[src/rtl/mem_if_pkg.sv]
// Shared types and constants for the 64-bit internal memory port requester.
// The widths here fix the layout of a buffered read response.
package mem_if_pkg;

  localparam int CTW      = 16;
  localparam int SEQW     = 5;
  localparam int TagWidth = CTW + SEQW;

  localparam logic [7:0] BE_NONE = 8'hFF;

  typedef struct packed {
    logic [63:0]    data;
    logic [CTW-1:0] tag;
  } mem_rsp_t;

endpackage

[src/rtl/mem_rsp_fifo.sv]
// First-word-fall-through response buffer. A push into a full FIFO is taken
// only when a pop frees a slot in the same cycle.
module mem_rsp_fifo
  import mem_if_pkg::*;
#(
  parameter int DEPTH = 4
) (
  input  logic     clk,
  input  logic     rst_n,
  input  logic     push,
  input  mem_rsp_t wdata,
  input  logic     pop,
  output mem_rsp_t rdata,
  output logic     full,
  output logic     empty
);

  localparam int AW = $clog2(DEPTH);

  logic [AW:0] wr_ptr_q, wr_ptr_d;
  logic [AW:0] rd_ptr_q, rd_ptr_d;
  mem_rsp_t    mem_q [DEPTH];
  logic        do_push;
  logic        do_pop;

  // Extra pointer bit tells full from empty when the indices match.
  assign empty   = (wr_ptr_q == rd_ptr_q);
  assign full    = (wr_ptr_q[AW] != rd_ptr_q[AW]) &&
                   (wr_ptr_q[AW-1:0] == rd_ptr_q[AW-1:0]);
  assign do_pop  = pop & ~empty;
  assign do_push = push & (~full | do_pop);
  assign rdata   = mem_q[rd_ptr_q[AW-1:0]];

  always_comb begin
    wr_ptr_d = wr_ptr_q;
    rd_ptr_d = rd_ptr_q;
    if (do_push) wr_ptr_d = wr_ptr_q + 1'b1;
    if (do_pop)  rd_ptr_d = rd_ptr_q + 1'b1;
  end

  always_ff @(posedge clk or negedge rst_n) begin
    if (!rst_n) begin
      wr_ptr_q <= '0;
      rd_ptr_q <= '0;
    end else begin
      wr_ptr_q <= wr_ptr_d;
      rd_ptr_q <= rd_ptr_d;
    end
  end

  // Storage needs no reset; the pointers alone define what is valid.
  always_ff @(posedge clk) begin
    if (do_push) mem_q[wr_ptr_q[AW-1:0]] <= wdata;
  end

endmodule

[src/rtl/mem_initiator.sv]
// Requester for the fixed-latency memory port: registered issue, credit-gated
// reads, in-order tag checking and a buffered response path to the client.
module mem_initiator
  import mem_if_pkg::*;
#(
  parameter int CTW   = mem_if_pkg::CTW,
  parameter int SEQW  = mem_if_pkg::SEQW,
  parameter int DEPTH = 4,
  localparam int TagWidth = CTW + SEQW
) (
  input  logic                CLK,
  input  logic                RESETn,
  input  logic                REQ_VALID,
  output logic                REQ_READY,
  input  logic                REQ_WR,
  input  logic [15:0]         REQ_ADDR,
  input  logic [7:0]          REQ_BE,
  input  logic [63:0]         REQ_DATA,
  input  logic [CTW-1:0]      REQ_TAG,
  output logic                ACT,
  output logic                CMD,
  output logic [15:0]         ADDR,
  output logic [7:0]          BE,
  output logic [63:0]         DI,
  output logic [TagWidth-1:0] TI,
  input  logic                DRDY,
  input  logic [63:0]         DO,
  input  logic [TagWidth-1:0] TO,
  output logic                RSP_VALID,
  input  logic                RSP_READY,
  output logic [63:0]         RSP_DATA,
  output logic [CTW-1:0]      RSP_TAG,
  output logic                ERR
);

  localparam int CW = $clog2(DEPTH) + 1;

  logic                act_q, act_d;
  logic                cmd_q, cmd_d;
  logic [15:0]         addr_q, addr_d;
  logic [7:0]          be_q, be_d;
  logic [63:0]         di_q, di_d;
  logic [TagWidth-1:0] ti_q, ti_d;
  logic [SEQW-1:0]     issue_seq_q, issue_seq_d;
  logic [SEQW-1:0]     expect_seq_q, expect_seq_d;
  logic [CW-1:0]       credits_q, credits_d;
  logic                err_q, err_d;

  logic     accept, rd_accept, pop;
  logic     spurious, push_req, drop_full, seq_bad;
  logic     fifo_full, fifo_empty;
  mem_rsp_t push_rsp, head_rsp;

  // Credits count every read from issue until its response is popped, so a
  // return always finds room; RESETn gating keeps READY low during reset.
  assign REQ_READY = RESETn & (credits_q < CW'(DEPTH));
  assign accept    = REQ_VALID & REQ_READY;
  assign rd_accept = accept & ~REQ_WR;
  assign pop       = RSP_READY & ~fifo_empty;

  assign spurious  = DRDY & (credits_q == '0);
  assign push_req  = DRDY & ~spurious;
  assign drop_full = push_req & fifo_full & ~pop;
  assign seq_bad   = DRDY & (TO[SEQW-1:0] != expect_seq_q);

  assign push_rsp.data = DO;
  assign push_rsp.tag  = TO[TagWidth-1:SEQW];

  always_comb begin
    act_d        = 1'b0;
    cmd_d        = cmd_q;
    addr_d       = addr_q;
    be_d         = be_q;
    di_d         = di_q;
    ti_d         = ti_q;
    issue_seq_d  = issue_seq_q;
    expect_seq_d = expect_seq_q;
    credits_d    = credits_q;
    err_d        = err_q | seq_bad | spurious | drop_full;

    if (accept) begin
      act_d  = 1'b1;
      cmd_d  = ~REQ_WR;
      addr_d = REQ_ADDR;
      di_d   = REQ_DATA;
      be_d   = REQ_WR ? ~REQ_BE : BE_NONE;
      ti_d   = {REQ_TAG, issue_seq_q};
    end

    if (rd_accept) issue_seq_d  = issue_seq_q + 1'b1;
    if (DRDY)      expect_seq_d = expect_seq_q + 1'b1;

    case ({rd_accept, pop})
      2'b10:   credits_d = credits_q + 1'b1;
      2'b01:   credits_d = credits_q - 1'b1;
      default: credits_d = credits_q;
    endcase
  end

  always_ff @(posedge CLK or negedge RESETn) begin
    if (!RESETn) begin
      act_q        <= 1'b0;
      cmd_q        <= 1'b0;
      addr_q       <= '0;
      be_q         <= BE_NONE;
      di_q         <= '0;
      ti_q         <= '0;
      issue_seq_q  <= '0;
      expect_seq_q <= '0;
      credits_q    <= '0;
      err_q        <= 1'b0;
    end else begin
      act_q        <= act_d;
      cmd_q        <= cmd_d;
      addr_q       <= addr_d;
      be_q         <= be_d;
      di_q         <= di_d;
      ti_q         <= ti_d;
      issue_seq_q  <= issue_seq_d;
      expect_seq_q <= expect_seq_d;
      credits_q    <= credits_d;
      err_q        <= err_d;
    end
  end

  mem_rsp_fifo #(
    .DEPTH (DEPTH)
  ) u_fifo (
    .clk   (CLK),
    .rst_n (RESETn),
    .push  (push_req),
    .wdata (push_rsp),
    .pop   (RSP_READY),
    .rdata (head_rsp),
    .full  (fifo_full),
    .empty (fifo_empty)
  );

  assign ACT       = act_q;
  assign CMD       = cmd_q;
  assign ADDR      = addr_q;
  assign BE        = be_q;
  assign DI        = di_q;
  assign TI        = ti_q;
  assign ERR       = err_q;
  assign RSP_VALID = ~fifo_empty;
  assign RSP_DATA  = head_rsp.data;
  assign RSP_TAG   = head_rsp.tag;

endmodule
[config.mk]
export PLATFORM = ihp-sg13g2
export DESIGN_NAME = mem_initiator
export DESIGN_NICKNAME = d
export VERILOG_FILES = /design/src/rtl/mem_if_pkg.sv /design/src/rtl/mem_rsp_fifo.sv /design/src/rtl/mem_initiator.sv
export SDC_FILE = /design/constraint.sdc
export NUM_CORES = 1
export LEC_CHECK = 0
export ABC_AREA = 1
export ABC_CLOCK_PERIOD_IN_PS = 2000
export BUFFER_PORTS_ARGS = -buffer_cell sg13g2_buf_2
export CAP_MARGIN = 0
export CELL_PAD_IN_SITES_DETAIL_PLACEMENT = 0
export CELL_PAD_IN_SITES_GLOBAL_PLACEMENT = 1
export CORE_AREA = 25 25 371 271
export DETAILED_ROUTE_END_ITERATION = 8
export DIE_AREA = 0 0 396 296
export PLACE_DENSITY = 0.92
export SYNTH_ARGS = -nofsm -noshare
export SYNTH_HDL_FRONTEND = slang
export SYNTH_HIERARCHICAL = 1
export SYNTH_SLANG_ARGS = --single-unit
[constraint.sdc]
create_clock -name CLK -period 2 [get_ports CLK]
set_input_delay 0.2 -clock CLK [delete_from_list [all_inputs] [get_ports CLK]]
set_output_delay 0.2 -clock CLK [all_outputs]
set_load 0.02 [all_outputs]
[ihp-sg13g2_excerpts/config.mk]
# From ihp-sg13g2/config.mk (excerpt)
# A value set with ?= is a default, which the design's own settings replace.
export DONT_USE_CELLS += \
sg13g2_lgcp_1 \
sg13g2_sighold \
sg13g2_slgcp_1 \
sg13g2_dfrbp_2
export CORE_MARGIN ?= 17.5
export PLACE_DENSITY ?= 0.65
export MIN_ROUTING_LAYER    ?= Metal2
export MAX_ROUTING_LAYER    ?= Metal5
[ihp-sg13g2_excerpts/tech.lef]
# From ihp-sg13g2/lef/sg13g2_tech.lef (excerpt)
LAYER Metal1
  TYPE ROUTING ;
  DIRECTION HORIZONTAL ;
  PITCH 0.42 ;
  WIDTH 0.16 ;
END Metal1
LAYER Metal2
  TYPE ROUTING ;
  DIRECTION VERTICAL ;
  PITCH 0.48 ;
  WIDTH 0.20 ;
END Metal2
LAYER Metal3
  TYPE ROUTING ;
  DIRECTION HORIZONTAL ;
  PITCH 0.42 ;
  WIDTH 0.20 ;
END Metal3
LAYER Metal4
  TYPE ROUTING ;
  DIRECTION VERTICAL ;
  PITCH 0.48 ;
  WIDTH 0.20 ;
END Metal4
LAYER Metal5
  TYPE ROUTING ;
  DIRECTION HORIZONTAL ;
  PITCH 0.42 ;
  WIDTH 0.20 ;
END Metal5
# From ihp-sg13g2/lef/sg13g2_stdcell.lef (excerpt)
SITE CoreSite
  CLASS CORE ;
  SIZE 0.48 BY 3.78 ;
END CoreSite
[ihp-sg13g2_excerpts/setRC.tcl]
# From ihp-sg13g2/setRC.tcl (excerpt)
# kohm/um and pF/um, for estimates until the routed wires are extracted.
set_layer_rc -layer Metal2 -resistance 2.53519E-03 -capacitance 1.69121E-04
set_layer_rc -layer Metal3 -resistance 1.54329E-03 -capacitance 1.82832E-04
set_layer_rc -layer Metal4 -resistance 6.31424E-04 -capacitance 1.66454E-04
set_layer_rc -layer Metal5 -resistance 6.84051E-04 -capacitance 8.57431E-05
set_wire_rc -signal -resistance 2.07259E-03 -capacitance 1.73072E-04
set_wire_rc -clock -resistance 2.48603E-03 -capacitance 1.44812E-04
[ihp-sg13g2_excerpts/cells.lib]
/* Parts of the Liberty data used for synthesis and timing (excerpt, values as in the source). It
   holds, for a selection of cell families, the type with the most total area after synthesis (run
   1). It also covers part of the worst setup path after synthesis (run 1). Delay tables are given
   for some arcs of that path, cut to the rows and columns near its slews and loads. Where several
   tables fit an arc's edges, the slowest sets its delay; tables that set no delay on this path are
   left out. Everything else is left out. */
/* ihp-sg13g2/lib/sg13g2_stdcell_typ_1p20V_25C.lib */
library (sg13g2_stdcell_typ_1p20V_25C) {
  delay_model : table_lookup;
  capacitive_load_unit (1,pf);
  leakage_power_unit : "1pW";
  time_unit : "1ns";
  voltage_unit : "1V";
  nom_temperature : 25;
  nom_voltage : 1.2;
  operating_conditions (sg13g2_stdcell_typ_1p20V_25C) {
    process : 1;
    temperature : 25;
    voltage : 1.2;
  }
  lu_table_template (TIMING_DELAY_7x7ds1) {
    variable_1 : input_net_transition;
    variable_2 : total_output_net_capacitance;
  }
  cell (sg13g2_buf_8) {
    area : 23.5872;
    pin (X) {
      direction : "output";
      function : "A";
      timing () {
        related_pin : "A";
        timing_sense : positive_unate;
        timing_type : combinational;
        cell_rise (TIMING_DELAY_7x7ds1) {
          index_1 ("0.0186, 0.0966");
          index_2 ("0.001, 0.1872, 0.312");
          values ( \
            "0.0558704, 0.128711, 0.172578", \
            "0.0936785, 0.167695, 0.211413" \
          );
        }
      }
    }
    pin (A) {
      direction : "input";
      capacitance : 0.00856578;
    }
  }
  cell (sg13g2_dfrbpq_1) {
    area : 48.9888;
    cell_leakage_power : 510.516;
    pin (Q) {
      direction : "output";
      function : "IQ";
      timing () {
        related_pin : "CLK";
        timing_sense : non_unate;
        timing_type : rising_edge;
        cell_rise (TIMING_DELAY_7x7ds1) {
          index_1 ("0.0186, 0.0966");
          index_2 ("0.001, 0.0234, 0.039");
          values ( \
            "0.156312, 0.221556, 0.264872", \
            "0.193883, 0.259702, 0.303134" \
          );
        }
      }
    }
    pin (CLK) {
      direction : "input";
      capacitance : 0.00276968;
    }
    pin (D) {
      direction : "input";
      capacitance : 0.00141962;
    }
    pin (RESET_B) {
      direction : "input";
      capacitance : 0.00508666;
    }
    ff (IQ,IQN) {
      clear : "RESET_B'";
      clocked_on : "CLK";
      next_state : "D";
    }
  }
  cell (sg13g2_inv_1) {
    area : 5.4432;
    pin (Y) {
      direction : "output";
      function : "!(A)";
      timing () {
        related_pin : "A";
        timing_sense : negative_unate;
        timing_type : combinational;
        cell_fall (TIMING_DELAY_7x7ds1) {
          index_1 ("0.0186, 0.0966");
          index_2 ("0.001, 0.0234, 0.039");
          values ( \
            "0.0198838, 0.0721482, 0.106608", \
            "0.0396842, 0.11785, 0.155482" \
          );
        }
      }
    }
    pin (A) {
      direction : "input";
      capacitance : 0.00286745;
    }
  }
  cell (sg13g2_mux2_1) {
    area : 18.144;
    cell_leakage_power : 246.339;
    pin (X) {
      direction : "output";
      function : "(!S*A0)+(S*A1)";
    }
    pin (A0) {
      direction : "input";
      capacitance : 0.00278055;
    }
    pin (A1) {
      direction : "input";
      capacitance : 0.00288461;
    }
    pin (S) {
      direction : "input";
      capacitance : 0.00505031;
    }
  }
  cell (sg13g2_nand2_1) {
    area : 7.2576;
    pin (Y) {
      direction : "output";
      function : "!(A*B)";
      timing () {
        related_pin : "B";
        timing_sense : negative_unate;
        timing_type : combinational;
        cell_fall (TIMING_DELAY_7x7ds1) {
          index_1 ("0.0186, 0.0966");
          index_2 ("0.001, 0.0234");
          values ( \
            "0.0350609, 0.128175", \
            "0.0596944, 0.16506" \
          );
        }
      }
    }
    pin (A) {
      direction : "input";
      capacitance : 0.00288593;
    }
    pin (B) {
      direction : "input";
      capacitance : 0.00297812;
    }
  }
  cell (sg13g2_nand2_2) {
    area : 10.8864;
    cell_leakage_power : 160.595;
    pin (Y) {
      direction : "output";
      function : "!(A*B)";
    }
    pin (A) {
      direction : "input";
      capacitance : 0.00559162;
    }
    pin (B) {
      direction : "input";
      capacitance : 0.00571313;
    }
  }
  cell (sg13g2_nor2b_1) {
    area : 9.072;
    pin (Y) {
      direction : "output";
      function : "!(A+!B_N)";
      timing () {
        related_pin : "A";
        timing_sense : negative_unate;
        timing_type : combinational;
        cell_fall (TIMING_DELAY_7x7ds1) {
          index_1 ("0.0186, 0.0966");
          index_2 ("0.001, 0.0234");
          values ( \
            "0.0218649, 0.0737125", \
            "0.0430792, 0.119788" \
          );
        }
      }
    }
    pin (A) {
      direction : "input";
      capacitance : 0.00292348;
    }
    pin (B_N) {
      direction : "input";
      capacitance : 0.00226593;
    }
  }
  cell (sg13g2_o21ai_1) {
    area : 9.072;
    cell_leakage_power : 126.64;
    pin (Y) {
      direction : "output";
      function : "!((A1+A2)*B1)";
    }
    pin (A1) {
      direction : "input";
      capacitance : 0.00337155;
    }
    pin (A2) {
      direction : "input";
      capacitance : 0.0033406;
    }
    pin (B1) {
      direction : "input";
      capacitance : 0.00320963;
    }
  }
  cell (sg13g2_xor2_1) {
    area : 14.5152;
    pin (X) {
      direction : "output";
      function : "(A^B)";
      timing () {
        related_pin : "B";
        timing_sense : positive_unate;
        timing_type : combinational;
        when : "!A";
        cell_rise (TIMING_DELAY_7x7ds1) {
          index_1 ("0.0186, 0.0966");
          index_2 ("0.001, 0.0234");
          values ( \
            "0.0748588, 0.203347", \
            "0.106176, 0.236836" \
          );
        }
      }
    }
    pin (A) {
      direction : "input";
      capacitance : 0.00574527;
    }
    pin (B) {
      direction : "input";
      capacitance : 0.00513561;
    }
  }
}
# Word-level counts from Yosys, hierarchy flattened
# Memory sizes are Yosys's and may differ from the RTL's.
# Cells that the tools add are included.
classes:
  n_addsub: 6
  order_cmp: 1
  n_eq_ne: 6
  muxes: 5
  bitwise_logic: 20
  reduce_logical: 3
op_table:
  columns: ["op", "count"]
  rows:
  - ["5-bit by 1-bit adder with 5-bit output, second input constant", 2]
  - ["1-bit AND", 10]
  - ["3-bit by 1-bit adder with 3-bit output, second input constant", 3]
  - ["8-bit 2-to-1 mux", 1]
  - ["8-bit inverter", 1]
  - ["3-bit case mux with 2 select lines", 1]
  - ["5-bit != test", 1]
  - ["1-bit inverter", 5]
  - ["1-bit OR", 4]
  - ["3-bit equality test", 1]
  - ["3-bit zero test", 1]
  - ["3-bit less-than comparator, second input constant", 1]
  - ["1-bit 2-to-1 mux", 3]
  - ["3-bit by 1-bit subtractor with 3-bit output, second input constant", 1]
  - ["2-bit by 1-bit equality test with 1-bit output, second input constant", 1]
  - ["2-bit equality test", 1]
  - ["2-bit equality test, second input constant", 1]
  - ["2-bit nonzero test", 1]
  - ["1-bit logical AND", 1]
  - ["1-bit != test", 1]
totals:
  reg_bits: 131
  ram_bits: 320
  input_bits: 195
  output_inout_bits: 194
  word_cells: 54
  memories: 1
memory_table:
  columns: ["name", "depth", "word_bits", "rd", "rd_ports_with_merged_regs", "write_ports", "line_no", "source"]
  rows:
  - ["u_fifo.mem_q", 4, 80, 1, 0, 1, "mem_rsp_fifo.sv:22", "mem_rsp_t mem_q [DEPTH];"]

# Depth between registers and ports, before layout
# Gate-level depths: netlist (run 1).
depth:
  word_depth: 7
  ltp_mapped: 13

# By module
# The synthesis (run 1) kept the hierarchy.
modules_own_cells:
  columns: ["module", "instances", "cells_per_inst", "area_each_um2"]
  rows:
  - ["mem_rsp_fifo", 1, 1834, 32503.8]
  - ["mem_initiator", 1, 342, 8986.7]

# Least setup slack after synthesis (run 1)
# OpenSTA, ideal clock, no wires.
synth_path:
  kind: "reg-to-reg"
  start: "register u_fifo.wr_ptr_q[1]"
  end: "register err_q, in the netlist ERR"
  arrival_time_ns: 1.034
  required_time_ns: 1.881
  slack_ns: 0.848
  stages_incl_launch_ff: 14
  path_buffers: 1
  synth_period_minus_slack_ns: 1.152
  path_cell_list: "dfrbpq_1 -> buf_8 -> xor2_1 -> nor2_2 -> nand2_1 -> inv_1 -> inv_1 -> nand2_1 -> inv_1 -> nor2b_1 -> nor3_1 -> nand2_1 -> nand2_1 -> nand2_1"
synth_between:
  elab_chain_cells: 6
  elab_cells_between_ends: 9
synth_lines:
  columns: ["item", "line_no", "source"]
  rows:
  - ["start, declared", "mem_rsp_fifo.sv:20", "logic [AW:0] wr_ptr_q, wr_ptr_d;"]
  - ["start signal, assigned", "mem_rsp_fifo.sv:46", "wr_ptr_q <= wr_ptr_d;"]
  - ["3-bit equality test", "mem_rsp_fifo.sv:27", "assign empty = (wr_ptr_q == rd_ptr_q);"]
  - ["via fifo_empty", "mem_initiator.sv:51", "logic fifo_full, fifo_empty;"]
  - ["1-bit inverter", null, null]
  - ["via RSP_VALID", "mem_initiator.sv:29", "output logic RSP_VALID,"]
  - ["1-bit AND", "mem_initiator.sv:59", "assign pop = RSP_READY & ~fifo_empty;"]
  - ["1-bit inverter", "mem_initiator.sv:63", "assign drop_full = push_req & fifo_full & ~pop;"]
  - ["1-bit AND", "mem_initiator.sv:63", null]
  - ["1-bit OR", "mem_initiator.sv:79", "err_d = err_q | seq_bad | spurious | drop_full;"]
  - ["via err_d", "mem_initiator.sv:47", "logic err_q, err_d;"]
  - ["end signal, assigned", "mem_initiator.sv:122", "err_q <= err_d;"]
  - ["end, declared", "mem_initiator.sv:47", null]
# The timed path passes the listed nets, and every way through them passes these cells.
# A chain may end at the register's enable or synchronous reset.

# Final worst setup path (run 1)
layout_path:
  start: "register u_fifo.rd_ptr_q[1]"
  end: "output RSP_DATA[48]"
layout_between:
  elab_chain_cells: 1
layout_lines:
  columns: ["item", "line_no", "source"]
  rows:
  - ["start, declared", "mem_rsp_fifo.sv:21", "logic [AW:0] rd_ptr_q, rd_ptr_d;"]
  - ["start signal, assigned", "mem_rsp_fifo.sv:47", "rd_ptr_q <= rd_ptr_d;"]
  - ["memory 4 x 80 bit", null, null]
  - ["end, declared", "mem_initiator.sv:31", "output logic [63:0] RSP_DATA,"]
# Every way passes these cells.

# Use of the excerpt's cells after synthesis (run 1)
synth_cells_by_type:
  columns: ["cell", "count", "total_area_um2"]
  rows:
  - ["dfrbpq_1", 451, 22093.9]
  - ["nand2_2", 643, 7000.0]
  - ["mux2_1", 98, 1778.1]
  - ["o21ai_1", 168, 1524.1]
  - ["buf_8", 12, 283.0]
  - ["nand2_1", 24, 174.2]
  - ["inv_1", 29, 157.9]
  - ["xor2_1", 9, 130.6]
  - ["nor2b_1", 4, 36.3]
  - ["other types (18)", 738, 8312.4]
  - ["all cells", 2176, 41490.5]

# Slew, load and delay along the worst setup path after synthesis (run 1)
# OpenSTA, ideal clock, no wires.
synth_path_start:
  kind: "reg-to-reg"
  launch_clk_at_ns: 0.0000
synth_arcs:
  columns: ["cell", "pins", "edge_in_out", "in_slew_ns", "load_pF", "cell_delay_ns"]
  rows:
  - ["dfrbpq_1", "CLK->Q", "rise->rise", 0.0000, 0.0087, 0.1698]
  - ["buf_8", "A->X", "rise->rise", 0.0467, 0.0197, 0.0769]
  - ["xor2_1", "B->X", "rise->rise", 0.0247, 0.0087, 0.1217]
  - ["nor2_2", "A->Y", "rise->fall", 0.1017, 0.0057, 0.0590]
  - ["nand2_1", "A->Y", "fall->rise", 0.0359, 0.0058, 0.0423]
  - ["inv_1", "A->Y", "rise->fall", 0.0401, 0.0028, 0.0302]
  - ["inv_1", "A->Y", "fall->rise", 0.0197, 0.0229, 0.0841]
  - ["nand2_1", "A->Y", "rise->fall", 0.0991, 0.0112, 0.1050]
  - ["inv_1", "A->Y", "fall->rise", 0.0858, 0.0123, 0.0797]
  - ["nor2b_1", "A->Y", "rise->fall", 0.0683, 0.0030, 0.0415]
  - ["nor3_1", "B->Y", "fall->rise", 0.0269, 0.0031, 0.0926]
  - ["nand2_1", "B->Y", "rise->fall", 0.0820, 0.0028, 0.0636]
  - ["nand2_1", "A->Y", "fall->rise", 0.0358, 0.0029, 0.0333]
  - ["nand2_1", "A->Y", "rise->fall", 0.0257, 0.0014, 0.0340]
synth_path_end:
  arrival_time_ns: 1.0336
  required_time_ns: 1.8813
  slack_ns: 0.8477

==> impl_metrics.ini, run 1 <==
[run_status]
outcome = finished, violations left
violations = fanout limit

[sta]
maxSlewViolCount = 0
drv_fanout = 1
timing.final.crit_share_pct = 91.7
tightestPinTransition_ns = 0.557
grt_setup_unrepaired = false
setup_viol = 0
finalHoldViolations = 0
hold_ws_ns = 0.0570
clock_skew_ns = 0.00960
setup_tns_ns = 0
max_freq_ghz = 0.545
period_minus_slack_ns = 1.83
max_slew_margin_pct = 77.8
fin_ws_ns = 0.166

[yosys]
syn-mean-instance-area_um2 = 19.1
ys_warn_count = 4
synth_cells = 2176
netlist_area_mm2 = 0.0415
seq_area_frac_synth_pct = 53.3
ys_types = 27
synth-seq-cells = 451

[power_and_ir_drop]
p_leak_nw = 2410
clock_power_share_pct = 20.7
seq_power_share_pct = 46.3
netSwitchingFraction_pct = 31.3
vdd_ir_drop_max_mv = 32.3
switching_power_mw = 13.3
p_comb_share_pct = 33.1
cell_internal_pwr_mw = 29.3
powerDensity_mw_per_mm2 = 839

[route]
wl_per_cell_um = 31.3
avgViaCountPerCell = 6.04
drc = 0
routed_wl_mm = 97.5
num_vias = 18800
route.antenna.remaining_nets = 0
firstDrtPassIters = 5
initialDrtViolationCount = 1364

[critical_path]
critical_path.most_common_cell = buf_2
crit_family = buffers and inverters
path_cells = inv_1 -> nor2_2 -> buf_2 -> buf_1 -> a22oi_1 -> o21ai_1 -> buf_2
end_kind = output pin
worst_path_largest_cell_delay_ns = 0.23
crit_slowest_cell = buf_1
critPathKind = flip-flop to output pin
start_kind = flip-flop
cp.arrival_ns = 1.63
crit_buf_inv = 4
worstPathMaxFanout = 8
crit_required_ns = 1.80

[finish]
multi_input_area_mm2 = 0.0162
final_cell_mix = nand2_2 (643), dfrbpq_1 (451), buf_2 (429)
fillCellCount = 4225
syn_to_final_growth_pct = 22.6
final_util_pct = 60.9
fin_nets = 3305
diodes = 0
regArea_mm2 = 0.0221
layout_commonest_cell = nand2_2
drive_above_1_share_pct = 37.7

[clock_network]
clock-sinks = 451
clock_latency_ns = 0.32
cts_made_buffers = 74
cts_tree = done
htreeDepth = 4
clk_pin_slew_ns = 0.02
postCtsSetupBuffers = 0
cts.path.max_buffers = 3
root_buffer = buf_16

[floorplanning]
pin_count = 389
fp.dieW_um = 396
taps = 0
dieArea_mm2 = 0.117
core-area_mm2 = 0.0835
die_h_um = 296
rows = 64
initial_utilization_pct = 49.7

[placed_design]
port_buffers = 388
gp_congestion = 0.496
preCtsSetupSlack_ns = 0.203
hpwl_mm = 77.2

[global_routing]
grt_remaining_overflow = 0
grt_usage_pct = 10.5
grt_start_max_net_pins = 17
grt_pass1_wl_mm = 146
antenna_found_initial = 0
grt_pass1_vias = 19200

[run]
max_cap_viol_count = 0

[min_path]
hp-class = input pin to flip-flop
## timing repair
action,4_1_cts,5_1_grt
gates resized for setup,3,10
hold buffers,0,0
endpoints found under the setup margin,9,30
## final timing paths
| path | from | end | slack (ns) | cells past startpoint |
|---|---|---|---|---|
| max in group asynchronous | RESETn | DI[25] | 0.75 | 6 |
| setup / recovery | u_fifo/rd_ptr_q[1] | RSP_DATA[48] | 0.17 | 7 |
| min in group asynchronous | RESETn | BE[7] | 0.14 | 1 |
| setup reg to reg | u_fifo/wr_ptr_q[0] | u_fifo/mem_q[1][42] | 0.19 | 10 |
| hold / removal | DRDY | expect_seq_q[0] | 0.06 | 2 |
| hold reg to reg | issue_seq_q[4] | issue_seq_q[4] | 0.29 | 1 |
## power groups by stage
stage               clock (mW)  sequential [mW]  combinational, mW
floorplan                    0             20.0               8.95
global placement             0             19.6               13.7
detailed placement           0             19.8               14.0
CTS                       8.88             19.7               14.1
global route              9.22             20.0               15.4
finish                    8.82             19.7               14.1
## cell type report
type / instances / share of cell area (%)
multi-input combinational: 1491 / 31.9
timing repair buffer: 742 / 12.5
sequential: 451 / 43.4
clock buffer: 82 / 7.31
tie: 320 / 4.57
inverter: 30 / 0.328
## logic make-up (layout without fill, tap and decap cells)
logic type / Yosys count / in the layout / synth area share, %
simple gates: 1104 / 1104 / 27.9
flops: 451 / 451 / 53.3
compound gates: 268 / 268 / 6.21
buf+inv: 233 / 854 / 7.65
mux: 98 / 98 / 4.29
xor+xnor: 21 / 21 / 0.735
other cells: 1 / 320 / 0.0175
## sequential cells by signal (all words and copies together) (netlist names)
register         cells
DI                  64
TI                  21
u_fifo/rd_ptr_q      3
u_fifo/wr_ptr_q      3
CMD                  1
issue_seq_q          5
ACT                  1
ERR                  1
u_fifo/mem_q       320
ADDR                16
expect_seq_q         5
credits_q            3
BE                   8
## Yosys cell counts
cell type | instances | area [µm²]
tiehi | 1 | 7.26
buf_2 | 38 | 345
dfrbpq_1 | 451 | 22100
a21o_1 | 1 | 12.7
xor2_1 | 9 | 131
nor2_2 | 1 | 10.9
a22oi_1 | 80 | 868
buf_1 | 114 | 827
buf_4 | 7 | 102
nand2_2 | 643 | 7000
nor3_1 | 4 | 36.3
xnor2_1 | 12 | 174
nand4_1 | 320 | 3480
nand3_1 | 12 | 109
buf_16 | 32 | 1450
a21oi_1 | 19 | 172
inv_2 | 1 | 7.26
nor2b_1 | 4 | 36.3
nand2_1 | 24 | 174
and2_1 | 1 | 9.07
mux2_1 | 98 | 1780
nor2b_2 | 1 | 12.7
nor2_1 | 93 | 675
o21ai_1 | 168 | 1520
nand2b_1 | 1 | 9.07
buf_8 | 12 | 283
inv_1 | 29 | 158
## per-layer routing
metal / track usage, % / up-vias / wire, µm
Metal3: 14.9 / 477 / 37800
Metal1: - / 9485 / -
Metal4: 0.301 / 4 / 3060
Metal2: 28.3 / 8870 / 56600
Metal5: 0 / - / 19
## through the flow
| stage | cell area, µm² | cells | total power, mW |
|---|---|---|---|
| 6_report | 50900 | 3116 | 42.7 |
| 3_5_place_dp | 47100 | 3034 | 33.8 |
| 3_3_place_gp | 47100 | 3034 | 33.4 |
| 2_1_floorplan | 43800 | 2495 | 28.9 |
| 4_1_cts | 50800 | 3116 | 42.7 |
| 5_1_grt | 50900 | 3116 | 44.7 |
Note: power is estimated with default switching activity, not from simulation.
==> inputs of run 2 (changes only) <==
- CORE_AREA: 25 25 371 271 -> 25 25 367 268
- CTS_BUF_LIST: unset -> sg13g2_buf_8
- DIE_AREA: 0 0 396 296 -> 0 0 392 293
- PLACE_DENSITY: 0.92 -> 0.94
- TNS_END_PERCENT: unset -> 50
==> run 2 against run 1 <==
The run still ends with fanout limit unresolved. Clock skew up 0.0048 ns. Non-clock buffer count up 30. First-iteration DRC count rose by 7.8%. Sequential share of layout area rose by 1.1 points. Global-route usage about the same. Wire length fell by 0.58%.
==> impl_metrics.ini, run 2 (synthesis results as in run 1) <==
[run_status]
outcome = finished, violations left
violations = fanout limit

[critical_path]
critical_path.most_common_cell = buf_2
path_cells = buf_2 -> buf_1 -> buf_1 -> buf_2 -> o21ai_1 -> o21ai_1 -> buf_2
r2r_start = u_fifo/rd_ptr_q[0]
crit_buf_inv = 5
crit_slowest_cell = dfrbpq_2
cp.arrival_ns = 1.66
crit_start = u_fifo/rd_ptr_q[0]
worst_path_largest_cell_delay_ns = 0.25
start_kind = flip-flop
critPathKind = flip-flop to output pin
worstPathMaxFanout = 8
crit_family = buffers and inverters
crit_required_ns = 1.80
end_kind = output pin

[floorplanning]
dieArea_mm2 = 0.115
pin_count = 389
rows = 63
initial_utilization_pct = 51.1
die_h_um = 293
core-area_mm2 = 0.0813
taps = 0
fp.dieW_um = 392

[power_and_ir_drop]
p_leak_nw = 2310
powerDensity_mw_per_mm2 = 788
vdd_ir_drop_max_mv = 57.0

[sta]
clock_skew_ns = 0.0144
setup_tns_ns = 0
max_slew_margin_pct = 83.0
timing.final.crit_share_pct = 92.8
finalHoldViolations = 0
period_minus_slack_ns = 1.86
fin_ws_ns = 0.144
tightestPinTransition_ns = 0.427
drv_fanout = 1
setup_viol = 0
grt_setup_unrepaired = true
max_freq_ghz = 0.539
maxSlewViolCount = 0

[global_routing]
grt_usage_pct = 10.6
grt_start_max_net_pins = 17
grt_pass1_vias = 19300
grt_pass1_wl_mm = 143
grt_remaining_overflow = 0
antenna_found_initial = 0

[clock_network]
clock-sinks = 451
clk_pin_slew_ns = 0.04
clock_latency_ns = 0.35
postCtsSetupBuffers = 0
cts_made_buffers = 74
cts_tree = done
root_buffer = buf_8
htreeDepth = 4
cts.path.max_buffers = 3

[route]
wl_metal2_mm = 56.9
firstDrtPassIters = 5
initialDrtViolationCount = 1470
routed_wl_mm = 96.9
wl_per_cell_um = 30.8
num_vias = 19000
top_layer = Metal5
drc = 0
avgViaCountPerCell = 6.03
metal3_length_mm = 37.1
wl_metal4_mm = 2.91
route.antenna.remaining_nets = 0

[placed_design]
gp_congestion = 0.506
dp_cells = 3031
port_buffers = 388
hpwl_mm = 77.6
preCtsSetupSlack_ns = 0.192

[finish]
drive_above_1_share_pct = 37.6
regArea_mm2 = 0.0221
largest_reg_flops = 320
syn_to_final_growth_pct = 19.5
finalNonFillerCells = 3146
fillCellCount = 4166
layout_commonest_cell = nand2_2
fin_nets = 3335
final_cell_mix = nand2_2 (643), dfrbpq_1 (450), buf_2 (438)
multi_input_area_mm2 = 0.0162
diodes = 0

[min_path]
hp-start = REQ_DATA[43]
hp-class = input pin to flip-flop

[run]
max_cap_viol_count = 0
[run 2: changes by cell type in the layout (fill, tap and decap cells not counted), moves of 9 or more]
| cell | before | now |
|---|---|---|
| dlygate4sd3_1 | 0 | 33 |
| buf_1 | 298 | 288 |
| buf_2 | 429 | 438 |
| buf_16 | 82 | 0 |
| buf_8 | 8 | 87 |
[run 2: power by group]
group          switching [mW]  internal, mW
clock                    2.37          2.98
sequential               1.77          18.0
combinational            8.63          5.34
total                    12.8          26.3
[run 2: path summary, 6_finish.rpt]
path | depth (start not counted) | slack, ns | end
hold / removal | 2 | 0.05 | DI[43]
hold reg to reg | 1 | 0.29 | issue_seq_q[4]
setup reg to reg | 10 | 0.16 | u_fifo/mem_q[2][43]
setup / recovery | 7 | 0.14 | RSP_DATA[27]
min in group asynchronous | 1 | 0.11 | TI[17]
max in group asynchronous | 5 | 0.96 | DI[58]
[run 2: metrics by stage]
stage	hold WS, ns	total power [mW]	instance area (µm²)	utilization (%)
after floorplan	0.260	28.9	43800	-
after global placement	0.271	33.1	47100	57.9
after detailed placement	0.276	33.7	47100	57.9
after CTS	0.000227	39.1	49000	60.3
after global routing	-0.00331	41.0	49600	61.0
final	0.0524	39.1	49600	61.0
[run 2: cell type report]
type	instances	share of cell area, %
Sequential cell	451	44.6
Clock inverter	1	0.0220
Multi-Input combinational cell	1491	32.7
Tie cell	320	4.68
Inverter	30	0.340
Clock buffer	81	3.85
Timing Repair Buffer	772	13.8
[run 2: what timing repair did]
action,in CTS,in global routing
endpoints found under the setup margin,50,62
endpoints found under the hold margin,1,32
gates cloned,0,0
hold buffers,1,32
gates resized for setup,8,12
[run 2: routing by layer]
| layer | vias to the layer above | track usage, % |
|---|---|---|
| Metal2 | 8911 | 28.3 |
| Metal5 | - | 0 |
| Metal4 | 9 | 0.192 |
| Metal3 | 524 | 15.2 |
| Metal1 | 9542 | - |
==> inputs of run 3 (changes only) <==
- RECOVER_POWER: unset -> 25
==> run 3 against run 2 <==
The flow still finishes with violations (fanout limit). Worst setup slack better by 0.0020 ns. Register-to-register slack gained 0.03 ns. Cell count unchanged. Total power is 0.43% lower. Utilization shrank 0.17 points. Critical path depth is the same. Cell area fell by 0.28%. Hold slack got worse by 0.00059 ns. First-iteration DRC count up 3.0%. Sequential power is essentially flat. Largest cell class unchanged. Largest power group unchanged.
==> impl_metrics.ini, run 3 (synthesis results as in run 1) <==
[run_status]
outcome = finished, violations left
violations = fanout limit

[clock_network]
clk_pin_slew_ns = 0.04
htreeDepth = 4
clock_latency_ns = 0.35
root_buffer = buf_8
cts.path.max_buffers = 3
cts_tree = done
cts_made_buffers = 74
clock-sinks = 451

[sta]
drv_fanout = 1
grt_setup_unrepaired = true
setup_viol = 0
maxSlewViolCount = 0
max_freq_ghz = 0.539
setup_tns_ns = 0
period_minus_slack_ns = 1.85
finalHoldViolations = 0
timing.final.crit_share_pct = 92.7
max_slew_margin_pct = 83.1
tightestPinTransition_ns = 0.423
clock_skew_ns = 0.0146

[min_path]
hp-start = REQ_DATA[47]
hold_end = DI[47]
hp-class = input pin to flip-flop
hold_depth = 2

[route]
firstDrtPassIters = 6
wl_metal2_mm = 56.6
num_vias = 19000
wl_per_cell_um = 30.8
route.antenna.remaining_nets = 0
metal3_length_mm = 37.2
wl_metal4_mm = 3.18
drc = 0
routed_wl_mm = 97.0
initialDrtViolationCount = 1514
avgViaCountPerCell = 6.04

[finish]
largest_reg_flops = 320
fin_nets = 3335
finalNonFillerCells = 3146
drive_above_1_share_pct = 35.2
layout_commonest_cell = nand2_2
diodes = 0
regArea_mm2 = 0.0221
final_cell_mix = nand2_2 (643), dfrbpq_1 (450), buf_1 (364)
multi_input_area_mm2 = 0.0162
final_util_pct = 60.8
syn_to_final_growth_pct = 19.1
fillCellCount = 4204

[floorplanning]
core-area_mm2 = 0.0813
die_h_um = 293
taps = 0
initial_utilization_pct = 51.1
pin_count = 389
dieArea_mm2 = 0.115
rows = 63
fp.dieW_um = 392

[critical_path]
crit_buf_inv = 5
crit_slowest_cell = dfrbpq_2
crit_start = u_fifo/rd_ptr_q[0]
worstPathMaxFanout = 8
critPathKind = flip-flop to output pin
crit_required_ns = 1.80
reg2reg_slack_ns = 0.19
r2r_start = u_fifo/rd_ptr_q[0]
worst_path_largest_cell_delay_ns = 0.25
crit_family = buffers and inverters
path_cells = buf_2 -> buf_1 -> buf_1 -> buf_2 -> o21ai_1 -> o21ai_1 -> buf_2
start_kind = flip-flop
cp.arrival_ns = 1.65
worst_r2r_path_depth = 10
critical_path.most_common_cell = buf_2
end_kind = output pin
rr_endpoint = u_fifo/mem_q[2][43]

[global_routing]
grt_remaining_overflow = 0
grt_pass1_wl_mm = 143
grt_usage_pct = 10.6
grt_start_max_net_pins = 17
grt_pass1_vias = 19300
antenna_found_initial = 0

[power_and_ir_drop]
powerDensity_mw_per_mm2 = 787
vdd_ir_drop_max_mv = 56.8
clock_power_share_pct = 13.8
netSwitchingFraction_pct = 32.7
cell_internal_pwr_mw = 26.2
p_leak_nw = 2310
switching_power_mw = 12.7
seq_power_share_pct = 50.8
p_comb_share_pct = 35.5

[run]
max_cap_viol_count = 0

[placed_design]
port_buffers = 388
hpwl_mm = 77.6
dp_cells = 3031
gp_congestion = 0.506
[run 3: cell count changes in the layout (fill, tap and decap cells not counted)]
cell   before  now
buf_1     288  364
buf_2     438  362
[run 3: timing repair]
item	in CTS	in global routing
endpoints found under the setup margin	50	62
endpoints found under the hold margin	1	32
cloned	0	0
gates resized for setup	8	12
setup buffers	0	0
hold buffers	1	32
[run 3: routing by layer]
| layer | global-route usage (%) | vias up | part of all wire, % |
|---|---|---|---|
| Metal5 | 0 | - | 0.032 |
| Metal3 | 15.2 | 547 | 38 |
| Metal2 | 28.3 | 8905 | 58 |
| Metal1 | - | 9536 | - |
| Metal4 | 0.192 | 5 | 3.3 |
[run 3: layout make-up]
type	instances	area share (%)
inverter	30	0.341
timing repair buffer	772	13.6
multi-input combinational	1491	32.8
tie	320	4.70
clock inverter	1	0.0220
clock buffer	81	3.86
sequential	451	44.7
[run 3: power by group through the flow]
stage	clock network, mW	logic, mW	registers, mW
2_1_floorplan	0	8.95	20.0
3_3_place_gp	0	13.5	19.7
3_5_place_dp	0	13.9	19.8
4_1_cts	5.39	13.9	19.7
5_1_grt	5.75	15.1	20.0
6_report	5.35	13.8	19.7
[run 3: metrics by stage]
| stage | area (µm²) | setup slack, ns | total power [mW] | hold WS, ns |
|---|---|---|---|---|
| after floorplan | 43800 | 0.848 | 28.9 | 0.260 |
| after global placement | 47100 | 0.277 | 33.1 | 0.271 |
| after detailed placement | 47100 | 0.192 | 33.7 | 0.276 |
| after CTS | 49000 | 0.0100 | 39.1 | 0.000227 |
| after global routing | 49400 | -0.00508 | 40.9 | -0.00331 |
| final | 49400 | 0.146 | 38.9 | 0.0518 |
[run 3: worst max-delay path by stage]
| stage | cells past startpoint | slack (ns) | endpoint |
|---|---|---|---|
| floorplan | 13 | 0.85 | ERR |
| global placement | 10 | 0.28 | u_fifo/mem_q[0][5] |
| detailed placement | 10 | 0.19 | u_fifo/mem_q[2][1] |
| CTS | 7 | 0.01 | RSP_DATA[5] |
| global route | 7 | -0.005 | RSP_DATA[27] |
| finish | 7 | 0.15 | RSP_DATA[27] |
